File: src/rtl/core_wb_arbiter.sv
// core_wb_arbiter: two-master (M0 = instruction fetch, M1 = data memory) to
// one-slave Wishbone classic arbiter. Round-robin grant, held for as long as
// the granted master keeps cyc high. A release hands the bus straight to a
// waiting master with no idle cycle in between.
// Optional watchdog: define CORE_WB_ARB_TIMEOUT_EN to error out a granted
// cycle that stalls for TIMEOUT_CYC strobed cycles without ack/err.
module core_wb_arbiter #(
    parameter int unsigned AW          = 32,
    parameter int unsigned DW          = 32,
    parameter int unsigned TIMEOUT_CYC = 255
) (
    input  logic            clk,
    input  logic            rst_i,
    input  logic            m0_cyc_i,
    input  logic            m0_stb_i,
    input  logic            m0_we_i,
    input  logic [DW/8-1:0] m0_sel_i,
    input  logic [AW-1:0]   m0_adr_i,
    input  logic [DW-1:0]   m0_dat_i,
    output logic            m0_ack_o,
    output logic            m0_err_o,
    input  logic            m1_cyc_i,
    input  logic            m1_stb_i,
    input  logic            m1_we_i,
    input  logic [DW/8-1:0] m1_sel_i,
    input  logic [AW-1:0]   m1_adr_i,
    input  logic [DW-1:0]   m1_dat_i,
    output logic            m1_ack_o,
    output logic            m1_err_o,
    output logic [DW-1:0]   m_dat_o,
    output logic            s_cyc_o,
    output logic            s_stb_o,
    output logic            s_we_o,
    output logic [DW/8-1:0] s_sel_o,
    output logic [AW-1:0]   s_adr_o,
    output logic [DW-1:0]   s_dat_o,
    input  logic [DW-1:0]   s_dat_i,
    input  logic            s_ack_i,
    input  logic            s_err_i,
    output logic [1:0]      gnt_o
);

    typedef enum logic [1:0] {
        IDLE   = 2'd0,
        GNT_M0 = 2'd1,
        GNT_M1 = 2'd2
    } state_t;

    state_t state;
    state_t state_nxt;
    logic   last_gnt;       // 0: M0 was granted last, 1: M1
    logic   last_gnt_nxt;
    logic   tmo;            // watchdog fires in this cycle

`ifdef CORE_WB_ARB_TIMEOUT_EN
    localparam int unsigned CW = 16;
    logic [CW-1:0] tmo_cnt;

    assign tmo = (state != IDLE) && (tmo_cnt == CW'(TIMEOUT_CYC));

    // Stall counter: cleared by any grant change or slave response, counts strobed stall cycles
    always_ff @(posedge clk or posedge rst_i) begin
        if (rst_i) begin
            tmo_cnt <= '0;
        end else if ((state_nxt != state) || s_ack_i || s_err_i || tmo) begin
            tmo_cnt <= '0;
        end else if (s_cyc_o && s_stb_o) begin
            tmo_cnt <= tmo_cnt + 1'b1;
        end
    end
`else
    localparam int unsigned TIMEOUT_UNUSED = TIMEOUT_CYC;
    assign tmo = 1'b0;
`endif

    // State and round-robin history registers
    always_ff @(posedge clk or posedge rst_i) begin
        if (rst_i) begin
            state    <= IDLE;
            last_gnt <= 1'b0;
        end else begin
            state    <= state_nxt;
            last_gnt <= last_gnt_nxt;
        end
    end

    // Next grant: round-robin from IDLE, hold while cyc, hand over directly on release
    always_comb begin
        state_nxt    = state;
        last_gnt_nxt = last_gnt;
        case (state)
            IDLE: begin
                if (m0_cyc_i && m1_cyc_i) begin
                    state_nxt = last_gnt ? GNT_M0 : GNT_M1;
                end else if (m0_cyc_i) begin
                    state_nxt = GNT_M0;
                end else if (m1_cyc_i) begin
                    state_nxt = GNT_M1;
                end
            end
            GNT_M0: begin
                if (!m0_cyc_i || tmo) begin
                    last_gnt_nxt = 1'b0;
                    state_nxt    = m1_cyc_i ? GNT_M1 : IDLE;
                end
            end
            GNT_M1: begin
                if (!m1_cyc_i || tmo) begin
                    last_gnt_nxt = 1'b1;
                    state_nxt    = m0_cyc_i ? GNT_M0 : IDLE;
                end
            end
            default: state_nxt = IDLE;
        endcase
    end

    // Slave-side mux and response routing, purely from the registered state
    always_comb begin
        s_cyc_o  = 1'b0;
        s_stb_o  = 1'b0;
        s_we_o   = 1'b0;
        s_sel_o  = '0;
        s_adr_o  = '0;
        s_dat_o  = '0;
        m0_ack_o = 1'b0;
        m0_err_o = 1'b0;
        m1_ack_o = 1'b0;
        m1_err_o = 1'b0;
        gnt_o    = 2'b00;
        case (state)
            GNT_M0: begin
                s_cyc_o  = m0_cyc_i;
                s_stb_o  = m0_stb_i && !tmo;
                s_we_o   = m0_we_i;
                s_sel_o  = m0_sel_i;
                s_adr_o  = m0_adr_i;
                s_dat_o  = m0_dat_i;
                m0_ack_o = s_ack_i;
                m0_err_o = s_err_i || tmo;
                gnt_o    = 2'b01;
            end
            GNT_M1: begin
                s_cyc_o  = m1_cyc_i;
                s_stb_o  = m1_stb_i && !tmo;
                s_we_o   = m1_we_i;
                s_sel_o  = m1_sel_i;
                s_adr_o  = m1_adr_i;
                s_dat_o  = m1_dat_i;
                m1_ack_o = s_ack_i;
                m1_err_o = s_err_i || tmo;
                gnt_o    = 2'b10;
            end
            default: ;
        endcase
    end

    assign m_dat_o = s_dat_i;

endmodule

File: config.mk
export PLATFORM = asap7
export DESIGN_NAME = core_wb_arbiter
export DESIGN_NICKNAME = d
export VERILOG_FILES = /design/src/rtl/core_wb_arbiter.sv
export SDC_FILE = /design/constraint.sdc
export NUM_CORES = 1
export LEC_CHECK = 0
export ABC_AREA = 1
export BUFFER_PORTS_ARGS = -buffer_cell BUFx3_ASAP7_75t_R
export CAP_MARGIN = 15
export CORE_MARGIN = 1
export CORE_UTILIZATION = 31
export CORNER = TC
export DETAILED_ROUTE_END_ITERATION = 6
export MAX_ROUTING_LAYER = M5
export PLACE_DENSITY_LB_ADDON = 0.12
export SLEW_MARGIN = 20
export SYNTH_ARGS = -nofsm -noshare
export SYNTH_HDL_FRONTEND = slang
export SYNTH_SLANG_ARGS = --single-unit
File: constraint.sdc
# times in ps, capacitances in fF
create_clock -name clk -period 511 [get_ports clk]
set_input_delay 25.55 -clock clk [delete_from_list [all_inputs] [get_ports clk]]
set_output_delay 25.55 -clock clk [all_outputs]
set_load 5 [all_outputs]
==> reports/qor.yml, run 1 <==
status: "complete, no violations"
floorplan.initialDensity_pct: 32.24
globalRouteTotalUtil_pct: 13.90
number_of_cell_rows: 28
cellLeakagePower_nw: 38.08
placement.io_buffers: 222
path_clk_slew_ps: 10
synth.avg_cell_area_sq_um: 0.1255
slew_viol_final: 0
fin_nets: 513
route.top_layer_used: "M5"
timing.rr.end: "state[1]"
dpl.hpwl_um: 783.4
layout.cells.non_filler: 390
dieArea_sq_um: 96.41
grt_pass1_wl_um: 1311
die-width_um: 9.819
count_of_vias_placed_by_the_detailed_router: 2519
placed_cells_incl_taps: 383
final-seq-area_sq_um: 1.137
worst_setup_sp: "state[1]"
postPlaceCellArea_sq_um: 35.39
final_hold_fails: 0
final_antenna_net_count: 0
final.setup.tns_ps: 0
synthDistinctLibCells: 21
initialDrtViolationCount: 46
clk-insertion-delay-late_ps: 34
drt_pass1_iterations: 3
worst_hold_path_type: "in2async"
drive_above_1_share_pct: 91.62
worst_slew_margin_rel_pct: 48.97
finalWeightedCongestion: 0.6077
filler_cell_count: 334
cts.root.buffer_cell: "BUFx2_ASAP7_75t_R"
synthCells: 151
m4RoutedLength_um: 135
regToRegSetupSlack_ps: 302
start_kind: "register"
synth_seq_area_share_pct: 6.000
flow.area_growth_from_synthesis_pct: 91.54
chipHeight_um: 9.819
avgViaCountPerCell: 6.459
synth_seq_cells: 3
tritoncts: "built"
layout.cells.most_common_list: "BUFx3_ASAP7_75t_R (222), AO22x2_ASAP7_75t_R (69), BUFx2_ASAP7_75t_R (5), NAND2x1_ASAP7_75t_R (4), AND3x1_ASAP7_75t_R (4)"
clock_tree.buffer_depth: 2
core_area_sq_um: 58.79
skew_ps: 1.207
timing_worst_slew_pin_value_ps: 163.3
layout.cell_area.non_filler_sq_um: 36.30
cts_made_buffers: 3
timing.setup.critical_path_class: "reg2out"
cp_data_required_time_ps: 485
detail_route.wirelength_um: 918
drv_cap: 0
clock_sink_count: 3
yosysWarnings: 1
grt_overflow: 0
wl_m3_um: 357
worst-endpoint-arrival_ps: 320
depth_of_the_most_critical_reg_to_reg_path: 4
vdd.ir_drop.worst_mv: 2.469
critPathCaptureType: "primary output"
max_freq_ghz: 2.890
critical_path.reg2reg.startpoint: "state[1]"
ioPinCount: 287
via_count_of_the_first_global_routing_pass: 2326
final_setup_violation_count: 0
maximum_number_of_pins_on_one_net_before_global_route_repair: 73
finalCriticalPeriod_ps: 346.0
mostFrequentLayoutCell: "BUFx3_ASAP7_75t_R"
htree_levels: 1
antenna_cells_inserted: 0
m2_length_um: 274
remaining_drc_errors: 0
unrepaired_setup_endpoints_after_global_routing: "no"
power_density_mw_per_mm2: 12890
post_drt_wl_per_cell_um: 2.354
synth_area_sq_um: 18.95
multiInputGateArea_sq_um: 12.67
min_period_over_period_pct: 67.72
worst-path-max-fanout: 34
==> stage by stage <==
step	util [%]	setup WS [ps]	hold WS, ps	power (mW)
after global placement	60.19	189.5	28.44	0.4490
after detailed placement	60.19	186.7	28.70	0.4491
after global routing	61.76	153.9	9.839	0.4808
final	61.76	165.0	9.521	0.4680
after CTS	60.81	148.5	8.672	0.4614
after floorplan	-	288.8	11.09	0.3455
==> how the worst max path moves through the flow <==
| stage | endpoint | slack (ps) | cells after the start |
|---|---|---|---|
| final | s_dat_o[22] | 165 | 5 |
| after global routing | s_dat_o[13] | 154 | 5 |
| after CTS | s_dat_o[21] | 148 | 4 |
| after detailed placement | s_dat_o[21] | 187 | 4 |
| after global placement | s_sel_o[1] | 190 | 4 |
| after floorplan | s_adr_o[23] | 289 | 5 |
==> logic make-up (layout without fill, tap and decap cells) <==
| kind of cell | count (synthesis) | after routing | share of synthesized area [%] |
|---|---|---|---|
| compound gates | 76 | 76 | 57.23 |
| buf+inv | 54 | 235 | 26.92 |
| flops | 3 | 3 | 6.000 |
| other cells | 1 | 3 | 0.2308 |
| simple gates | 17 | 17 | 9.615 |
==> critical path: stages (launching register included) <==
cell	delay, ps
DFFASRHQNx1_ASAP7_75t_R	91
NOR2x2_ASAP7_75t_R	54
BUFx12_ASAP7_75t_R	48
BUFx16f_ASAP7_75t_R	31
AO22x2_ASAP7_75t_R	28
BUFx3_ASAP7_75t_R	24
==> final cells by class <==
cell class	instances	area share, %
Inverter	6	1.084
Clock buffer	4	0.8032
Sequential cell	3	3.133
Multi-Input combinational cell	93	34.90
Tie cell	3	0.3614
Timing Repair Buffer	225	55.22
Tap cell	56	4.498
==> power breakdown <==
part	switching (mW)	total (mW)	internal [mW]
Clock	0.00360	0.0114	0.00779
Sequential	0.00701	0.0188	0.0118
Combinational	0.239	0.438	0.199
Total	0.250	0.468	0.218
==> cells in the mapped netlist <==
cell type	n	area share [%]
AND2x2_ASAP7_75t_R	2	0.92
NAND2x2_ASAP7_75t_R	1	0.77
AOI21x1_ASAP7_75t_R	1	0.62
OA21x2_ASAP7_75t_R	1	0.54
OAI21x1_ASAP7_75t_R	3	1.8
INVx1_ASAP7_75t_R	3	0.69
BUFx6f_ASAP7_75t_R	14	11
NOR2x2_ASAP7_75t_R	1	0.77
NOR2x1_ASAP7_75t_R	2	0.92
AO21x1_ASAP7_75t_R	1	0.46
INVx5_ASAP7_75t_R	2	1.1
AO22x1_ASAP7_75t_R	1	0.69
BUFx12f_ASAP7_75t_R	1	1.4
INVx2_ASAP7_75t_R	1	0.31
DFFASRHQNx1_ASAP7_75t_R	3	6.0
TIEHIx1_ASAP7_75t_R	1	0.23
BUFx2_ASAP7_75t_R	33	13
NAND3x1_ASAP7_75t_R	3	2.5
AO22x2_ASAP7_75t_R	69	53
AND3x1_ASAP7_75t_R	4	1.8
NAND2x1_ASAP7_75t_R	4	1.8
==> routing by layer <==
layer	vias to the layer above	global-route usage (%)
M6	0	-
M2	1125	19.99
M4	199	6.034
M7	-	-
M1	913	-
M3	282	18.07
M5	0	9.367
==> repair_timing <==
action / 4_1_cts / 5_1_grt
resized for setup: 0 / 0
hold endpoints to repair: 3 / 0
setup buffers: 0 / 0
setup endpoints to repair: 0 / 0
hold buffers: 1 / 0
==> flip-flops by register name, summed over array words and instances (netlist names) <==
signal and cells:
last_gnt 1, state 2
(Power assumes the default switching activity.)
==> run 2: changes to the inputs <==
--- a/config.mk
+++ b/config.mk
@@ -5,11 +5,11 @@
 export SDC_FILE = /design/constraint.sdc
 export NUM_CORES = 1
 export LEC_CHECK = 0
-export ABC_AREA = 1
+export ABC_AREA = 0
 export BUFFER_PORTS_ARGS = -buffer_cell BUFx3_ASAP7_75t_R
 export CAP_MARGIN = 15
 export CORE_MARGIN = 1
-export CORE_UTILIZATION = 31
+export CORE_UTILIZATION = 24
 export CORNER = TC
 export DETAILED_ROUTE_END_ITERATION = 6
 export MAX_ROUTING_LAYER = M5
==> constraint.sdc (replaced) <==
# times in ps, capacitances in fF
create_clock -name clk -period 310 [get_ports clk]
set_input_delay 15.5 -clock clk [delete_from_list [all_inputs] [get_ports clk]]
set_output_delay 15.5 -clock clk [all_outputs]
set_load 5 [all_outputs]
==> run 2 against run 1 <==
Largest power group unchanged. Sequential share of layout area rose by 0.071 points. Worst hold slack got worse by 6.9 ps. Critical path depth fell by 1. Area after synthesis fell by 7.7%. Global-route usage fell by 3.0 points. Flip-flop and latch count did not move. Non-clock buffer count rose by 3. Largest cell class unchanged. Register-to-register slack got worse by 150 ps.
==> reports/qor.yml, run 2 <==
floorplan.initialDensity_pct: 24.66
p_sw_uw: 213.6
final_setup_violation_count: 0
hold_ws_ps: 2.597
timing.setup.critical_path_class: "reg2out"
cts_post_setup_buffers_inserted: 0
drive_above_1_share_pct: 94.51
synth_async_sr_flop_share_pct: 100.0
cell_accounting_for_the_most_synthesized_area: "AO22x2_ASAP7_75t_R"
synth_seq_area_share_pct: 6.500
share_of_total_power_in_the_clock_network_pct: 4.4
grt_overflow: 0
dieArea_sq_um: 111.0
avgViaCountPerCell: 5.967
count_of_vias_placed_by_the_detailed_router: 2327
timing_worst_slew_pin_value_ps: 123.0
dpl.hpwl_um: 728.6
maximum_number_of_pins_on_one_net_before_global_route_repair: 73
start_kind: "register"
slew_viol_final: 0
detail_route.wirelength_um: 821
status: "complete, no violations"
placement.io_buffers: 222
ioPinCount: 287
clock_sink_count: 3
drt_pass1_iterations: 3
unrepaired_setup_endpoints_after_global_routing: "no"
mostFrequentLayoutCell: "BUFx3_ASAP7_75t_R"
ys.flop_type: "DFFASRHQNx1_ASAP7_75t_R"
largest_registers: "state (2), last_gnt (1)"
fin_nets: 507
cp_data_required_time_ps: 295
grt_pass1_wl_um: 1196
power.share.combinational_pct: 91.0
yosys-top-cells-count: "AO22x2_ASAP7_75t_R (69), BUFx2_ASAP7_75t_R (33), BUFx6f_ASAP7_75t_R (7), BUFx3_ASAP7_75t_R (6), AND3x1_ASAP7_75t_R (4)"
die-width_um: 10.54
tritoncts: "built"
cts_made_buffers: 3
cts.root.buffer_cell: "BUFx2_ASAP7_75t_R"
largest_register: "state"
globalRouteTotalUtil_pct: 10.94
power.share.switching_pct: 49.71
m4RoutedLength_um: 148
finalWeightedCongestion: 0.5828
power_density_mw_per_mm2: 12100
flow.area_growth_from_synthesis_pct: 102.9
complex_gate_fraction_of_the_synthesized_area_pct: 63.08
worst_slew_margin_rel_pct: 61.57
worst-endpoint-arrival_ps: 277
synth_comb_area_leader: "compound AO/OA/AOI/OAI gates"
htree_levels: 1
m2_length_um: 253
synth_adder_area_share_pct: 0
ys_top_cells_by_area: "AO22x2_ASAP7_75t_R (58%), BUFx2_ASAP7_75t_R (14%), DFFASRHQNx1_ASAP7_75t_R (6.5%)"
placed_cells_incl_taps: 384
filler_cell_count: 373
via_count_of_the_first_global_routing_pass: 2399
yosysMostFrequentCell: "AO22x2_ASAP7_75t_R"
synthSimpleGateAreaFrac_pct: 4.667
path_clk_slew_ps: 10
initialDrtViolationCount: 64
chipHeight_um: 10.54
number_of_cell_rows: 31
skew_ps: 1.381
final.setup.tns_ps: 0
final_hold_fails: 0
layout.cells.most_common_list: "BUFx3_ASAP7_75t_R (224), AO22x2_ASAP7_75t_R (69), BUFx2_ASAP7_75t_R (6), AND3x1_ASAP7_75t_R (4)"
critPathCaptureType: "primary output"
synthDistinctLibCells: 18
max_freq_ghz: 3.422
finalCoreUtilization_pct: 50.03
post_drt_wl_per_cell_um: 2.105
clock_tree.buffer_depth: 2
cts_repair_resize_count: 0
core_area_sq_um: 70.96
worst_hold_path_type: "in2reg"
setup_slack_ps: 17.80
clk-insertion-delay-late_ps: 34
layout.cells.non_filler: 390
synthDominantCellAreaShare_pct: 57.50
internal-power_uw: 216.0
synth_xor_xnor_area_share_pct: 0
synthCells: 141
worst-path-max-fanout: 72
finalCriticalPeriod_ps: 292.2
synth_area_sq_um: 17.50
cellLeakagePower_nw: 37.25
synth_seq_cells: 3
wl_m3_um: 267
synth.avg_cell_area_sq_um: 0.1241
antenna_cells_inserted: 0
min_period_over_period_pct: 94.26
p_seq_share_pct: 4.7
largest_register_ffs: 2
drv_cap: 0
preCtsSetupSlack_ps: 58.81
final_antenna_net_count: 0
remaining_drc_errors: 0
route.top_layer_used: "M5"
vdd.ir_drop.worst_mv: 2.530
yosysWarnings: 1
==> run 2: power groups by stage <==
stage	sequential, mW	clock (mW)	combinational (mW)
CTS	0.0201	0.0189	0.394
finish	0.0201	0.0187	0.391
global route	0.0204	0.0200	0.404
global placement	0.0202	0	0.394
detailed placement	0.0203	0	0.394
floorplan	0.0209	0	0.279
==> run 2: repair_timing <==
item | CTS | global route
endpoints found under the setup margin | 0 | 0
hold buffers | 2 | 0
endpoints found under the hold margin | 3 | 0
==> run 2: layout make-up <==
type | count | area (sq um) | share of cell area, %
multi-input cells | 86 | 11.85 | 33.39
inverters | 4 | 0.2479 | 0.6982
well taps | 62 | 1.808 | 5.092
tie cells | 3 | 0.1312 | 0.3696
clock buffers | 4 | 0.2916 | 0.8214
flip-flops and latches | 3 | 1.137 | 3.203
repair buffers | 228 | 20.03 | 56.43
==> run 2: final timing paths <==
path	from	to	slack, ps	depth (start not counted)
worst max-delay path	state[0]	s_dat_o[11]	18	4
worst min register to register	last_gnt	last_gnt	80	2
worst max register to register	state[0]	state[0]	153	3
worst min-delay path	m1_cyc_i	state[1]	3	2
min in group asynchronous	rst_i	state[0]	15	4
max in group asynchronous	rst_i	state[1]	280	4
==> run 2: logic make-up after synthesis <==
kind of cell / Yosys count
compound gates: 78
buf+inv: 51
simple gates: 8
flops: 3
other cells: 1
==> run 2: layer usage <==
layer  vias up  track usage, %
M7           -               -
M5           0           8.169
M3         261           12.45
M2        1008           16.09
M1         894               -
M4         164           5.878
M6           0               -
==> run 2: per-stage QoR <==
step / cell area [sq um] / power (mW)
after floorplan: 17.58 / 0.2997
after global placement: 35.06 / 0.4139
after detailed placement: 35.06 / 0.4138
after CTS: 35.50 / 0.4332
after global routing: 35.50 / 0.4442
final: 35.50 / 0.4296
==> run 2: worst max-delay path: stages, from the launching register on <==
cell	delay, ps
DFFASRHQNx1_ASAP7_75t_R	82
INVx4_ASAP7_75t_R	18
AND2x4_ASAP7_75t_R	57
AO22x2_ASAP7_75t_R	49
BUFx3_ASAP7_75t_R	24
==> run 3: changes to the inputs <==
--- a/config.mk
+++ b/config.mk
@@ -6,7 +6,7 @@
 export NUM_CORES = 1
 export LEC_CHECK = 0
 export ABC_AREA = 0
-export BUFFER_PORTS_ARGS = -buffer_cell BUFx3_ASAP7_75t_R
+export BUFFER_PORTS_ARGS = -buffer_cell BUFx2_ASAP7_75t_R
 export CAP_MARGIN = 15
 export CORE_MARGIN = 1
 export CORE_UTILIZATION = 24
==> run 3 against run 2 <==
The flow now finishes with violations (setup timing). Worst setup slack got worse by 25 ps. Flip-flop and latch count did not move. First-iteration DRC count fell by 48%. Sequential power rose by 6%. Via count barely moved. Global-route usage fell by 0.53 points. Largest power group unchanged.
==> reports/qor.yml, run 3 (same netlist as run 2, synthesis figures left out) <==
path_clk_slew_ps: 9
initialDrtViolationCount: 33
unrepaired_setup_endpoints_after_global_routing: "no"
tritoncts: "built"
drv_cap: 0
placement.io_buffers: 222
final_antenna_net_count: 0
share_of_total_power_in_the_clock_network_pct: 4.7
worst_slew_margin_rel_pct: 46.97
worst-endpoint-arrival_ps: 302
mostFrequentLayoutCell: "BUFx2_ASAP7_75t_R"
critPathCaptureType: "primary output"
p_seq_share_pct: 5.5
largest_register_ffs: 2
total_power_uw: 390.4
cts.root.buffer_cell: "BUFx2_ASAP7_75t_R"
die-width_um: 10.54
power_density_mw_per_mm2: 12130
core_area_sq_um: 70.96
dpl.hpwl_um: 703.8
setup_slack_ps: -7.555
clock_tree.buffer_depth: 2
clk-insertion-delay-late_ps: 33
cp_data_required_time_ps: 295
cts_hold_repair.buffers: 2
avgViaCountPerCell: 5.985
p_sw_uw: 210.3
finalCriticalPeriod_ps: 317.6
flow.area_growth_from_synthesis_pct: 83.92
worst-path-max-fanout: 72
vdd.ir_drop.worst_mv: 2.027
min_period_over_period_pct: 102.4
ioPinCount: 287
clock_sink_count: 3
dieArea_sq_um: 111.0
timing_worst_slew_pin_value_ps: 169.7
finalWeightedCongestion: 0.5970
number_of_cell_rows: 31
cts_post_setup_buffers_inserted: 0
cts_made_buffers: 3
timing.setup.critical_path_class: "reg2out"
via_count_of_the_first_global_routing_pass: 2329
grt_overflow: 0
drive_above_1_share_pct: 94.50
filler_cell_count: 383
detail_route.wirelength_um: 799
min_delay_path_depth: 2
grt_pass1_wl_um: 1156
count_of_vias_placed_by_the_detailed_router: 2328
htree_levels: 1
internal-power_uw: 180.1
preCtsSetupSlack_ps: 52.92
start_kind: "register"
depth_of_the_most_critical_reg_to_reg_path: 3
violations: "setup timing"
final.setup.tns_ps: -173.4
remaining_drc_errors: 0
maximum_number_of_pins_on_one_net_before_global_route_repair: 73
cts_repair_resize_count: 0
fin_nets: 506
floorplan.initialDensity_pct: 24.66
final_hold_fails: 0
antenna_cells_inserted: 0
largest_register: "state"
globalRouteTotalUtil_pct: 10.41
finalCoreUtilization_pct: 45.35
power.share.switching_pct: 53.86
max_freq_ghz: 3.149
power.share.combinational_pct: 89.8
largest_registers: "state (2), last_gnt (1)"
final_setup_violation_count: 29
post_drt_wl_per_cell_um: 2.054
chipHeight_um: 10.54
layout.cells.most_common_list: "BUFx2_ASAP7_75t_R (228), AO22x2_ASAP7_75t_R (69), AND3x1_ASAP7_75t_R (4)"
cellLeakagePower_nw: 28.69
drt_pass1_iterations: 2
worst_hold_path_type: "in2reg"
slew_viol_final: 0
status: "finished with violations"
skew_ps: 1.240
## run 3: changes by cell type in the layout (fill, tap and decap cells not counted), sizes merged
cell / before / now
BUF: 232 / 231
## run 3: final timing paths
path	start	end	slack, ps
min in group asynchronous	rst_i	last_gnt	17
worst max register to register	state[1]	state[1]	142
worst max-delay path	state[0]	s_adr_o[31]	-8
max in group asynchronous	rst_i	state[1]	278
worst min register to register	last_gnt	last_gnt	79
worst min-delay path	m1_cyc_i	state[1]	5
## run 3: metal layers
layer  track usage [%]  part of all wire, %  wire (um)
M7                   -                    0          0
M5               6.269                   16        129
M2               16.16                   33        265
M4               5.622                   18        142
M3               12.20                   33        262
M6                   -                    0          0
## run 3: critical path: stages (launching register included)
cell and delay [ps]:
DFFASRHQNx1_ASAP7_75t_R 82, INVx4_ASAP7_75t_R 18, AND2x4_ASAP7_75t_R 42, AO22x2_ASAP7_75t_R 57
BUFx2_ASAP7_75t_R 29
## run 3: power by group through the flow
stage / combinational (mW) / clock [mW] / sequential, mW
final: 0.351 / 0.0183 / 0.0213
after floorplan: 0.279 / 0 / 0.0209
after global routing: 0.363 / 0.0193 / 0.0217
after detailed placement: 0.353 / 0 / 0.0216
after global placement: 0.353 / 0 / 0.0215
after CTS: 0.353 / 0.0184 / 0.0214
## run 3: stage by stage
step                instance area, sq um  hold slack (ps)  instances
floorplan                          17.58            1.036        143
global placement                   31.74            19.20        383
detailed placement                 31.74            19.14        383
CTS                                32.18            5.160        389
global route                       32.18            4.759        389
finish                             32.18            4.886        389
## run 3: area by class of cell
class / count / area [sq um] / share of cell area (%)
clock buffer: 4 / 0.2916 / 0.9062
timing repair buffer: 227 / 16.71 / 51.93
tap: 62 / 1.808 / 5.618
multi-input combinational: 86 / 11.85 / 36.84
inverter: 4 / 0.2479 / 0.7703
tie: 3 / 0.1312 / 0.4078
sequential: 3 / 1.137 / 3.534
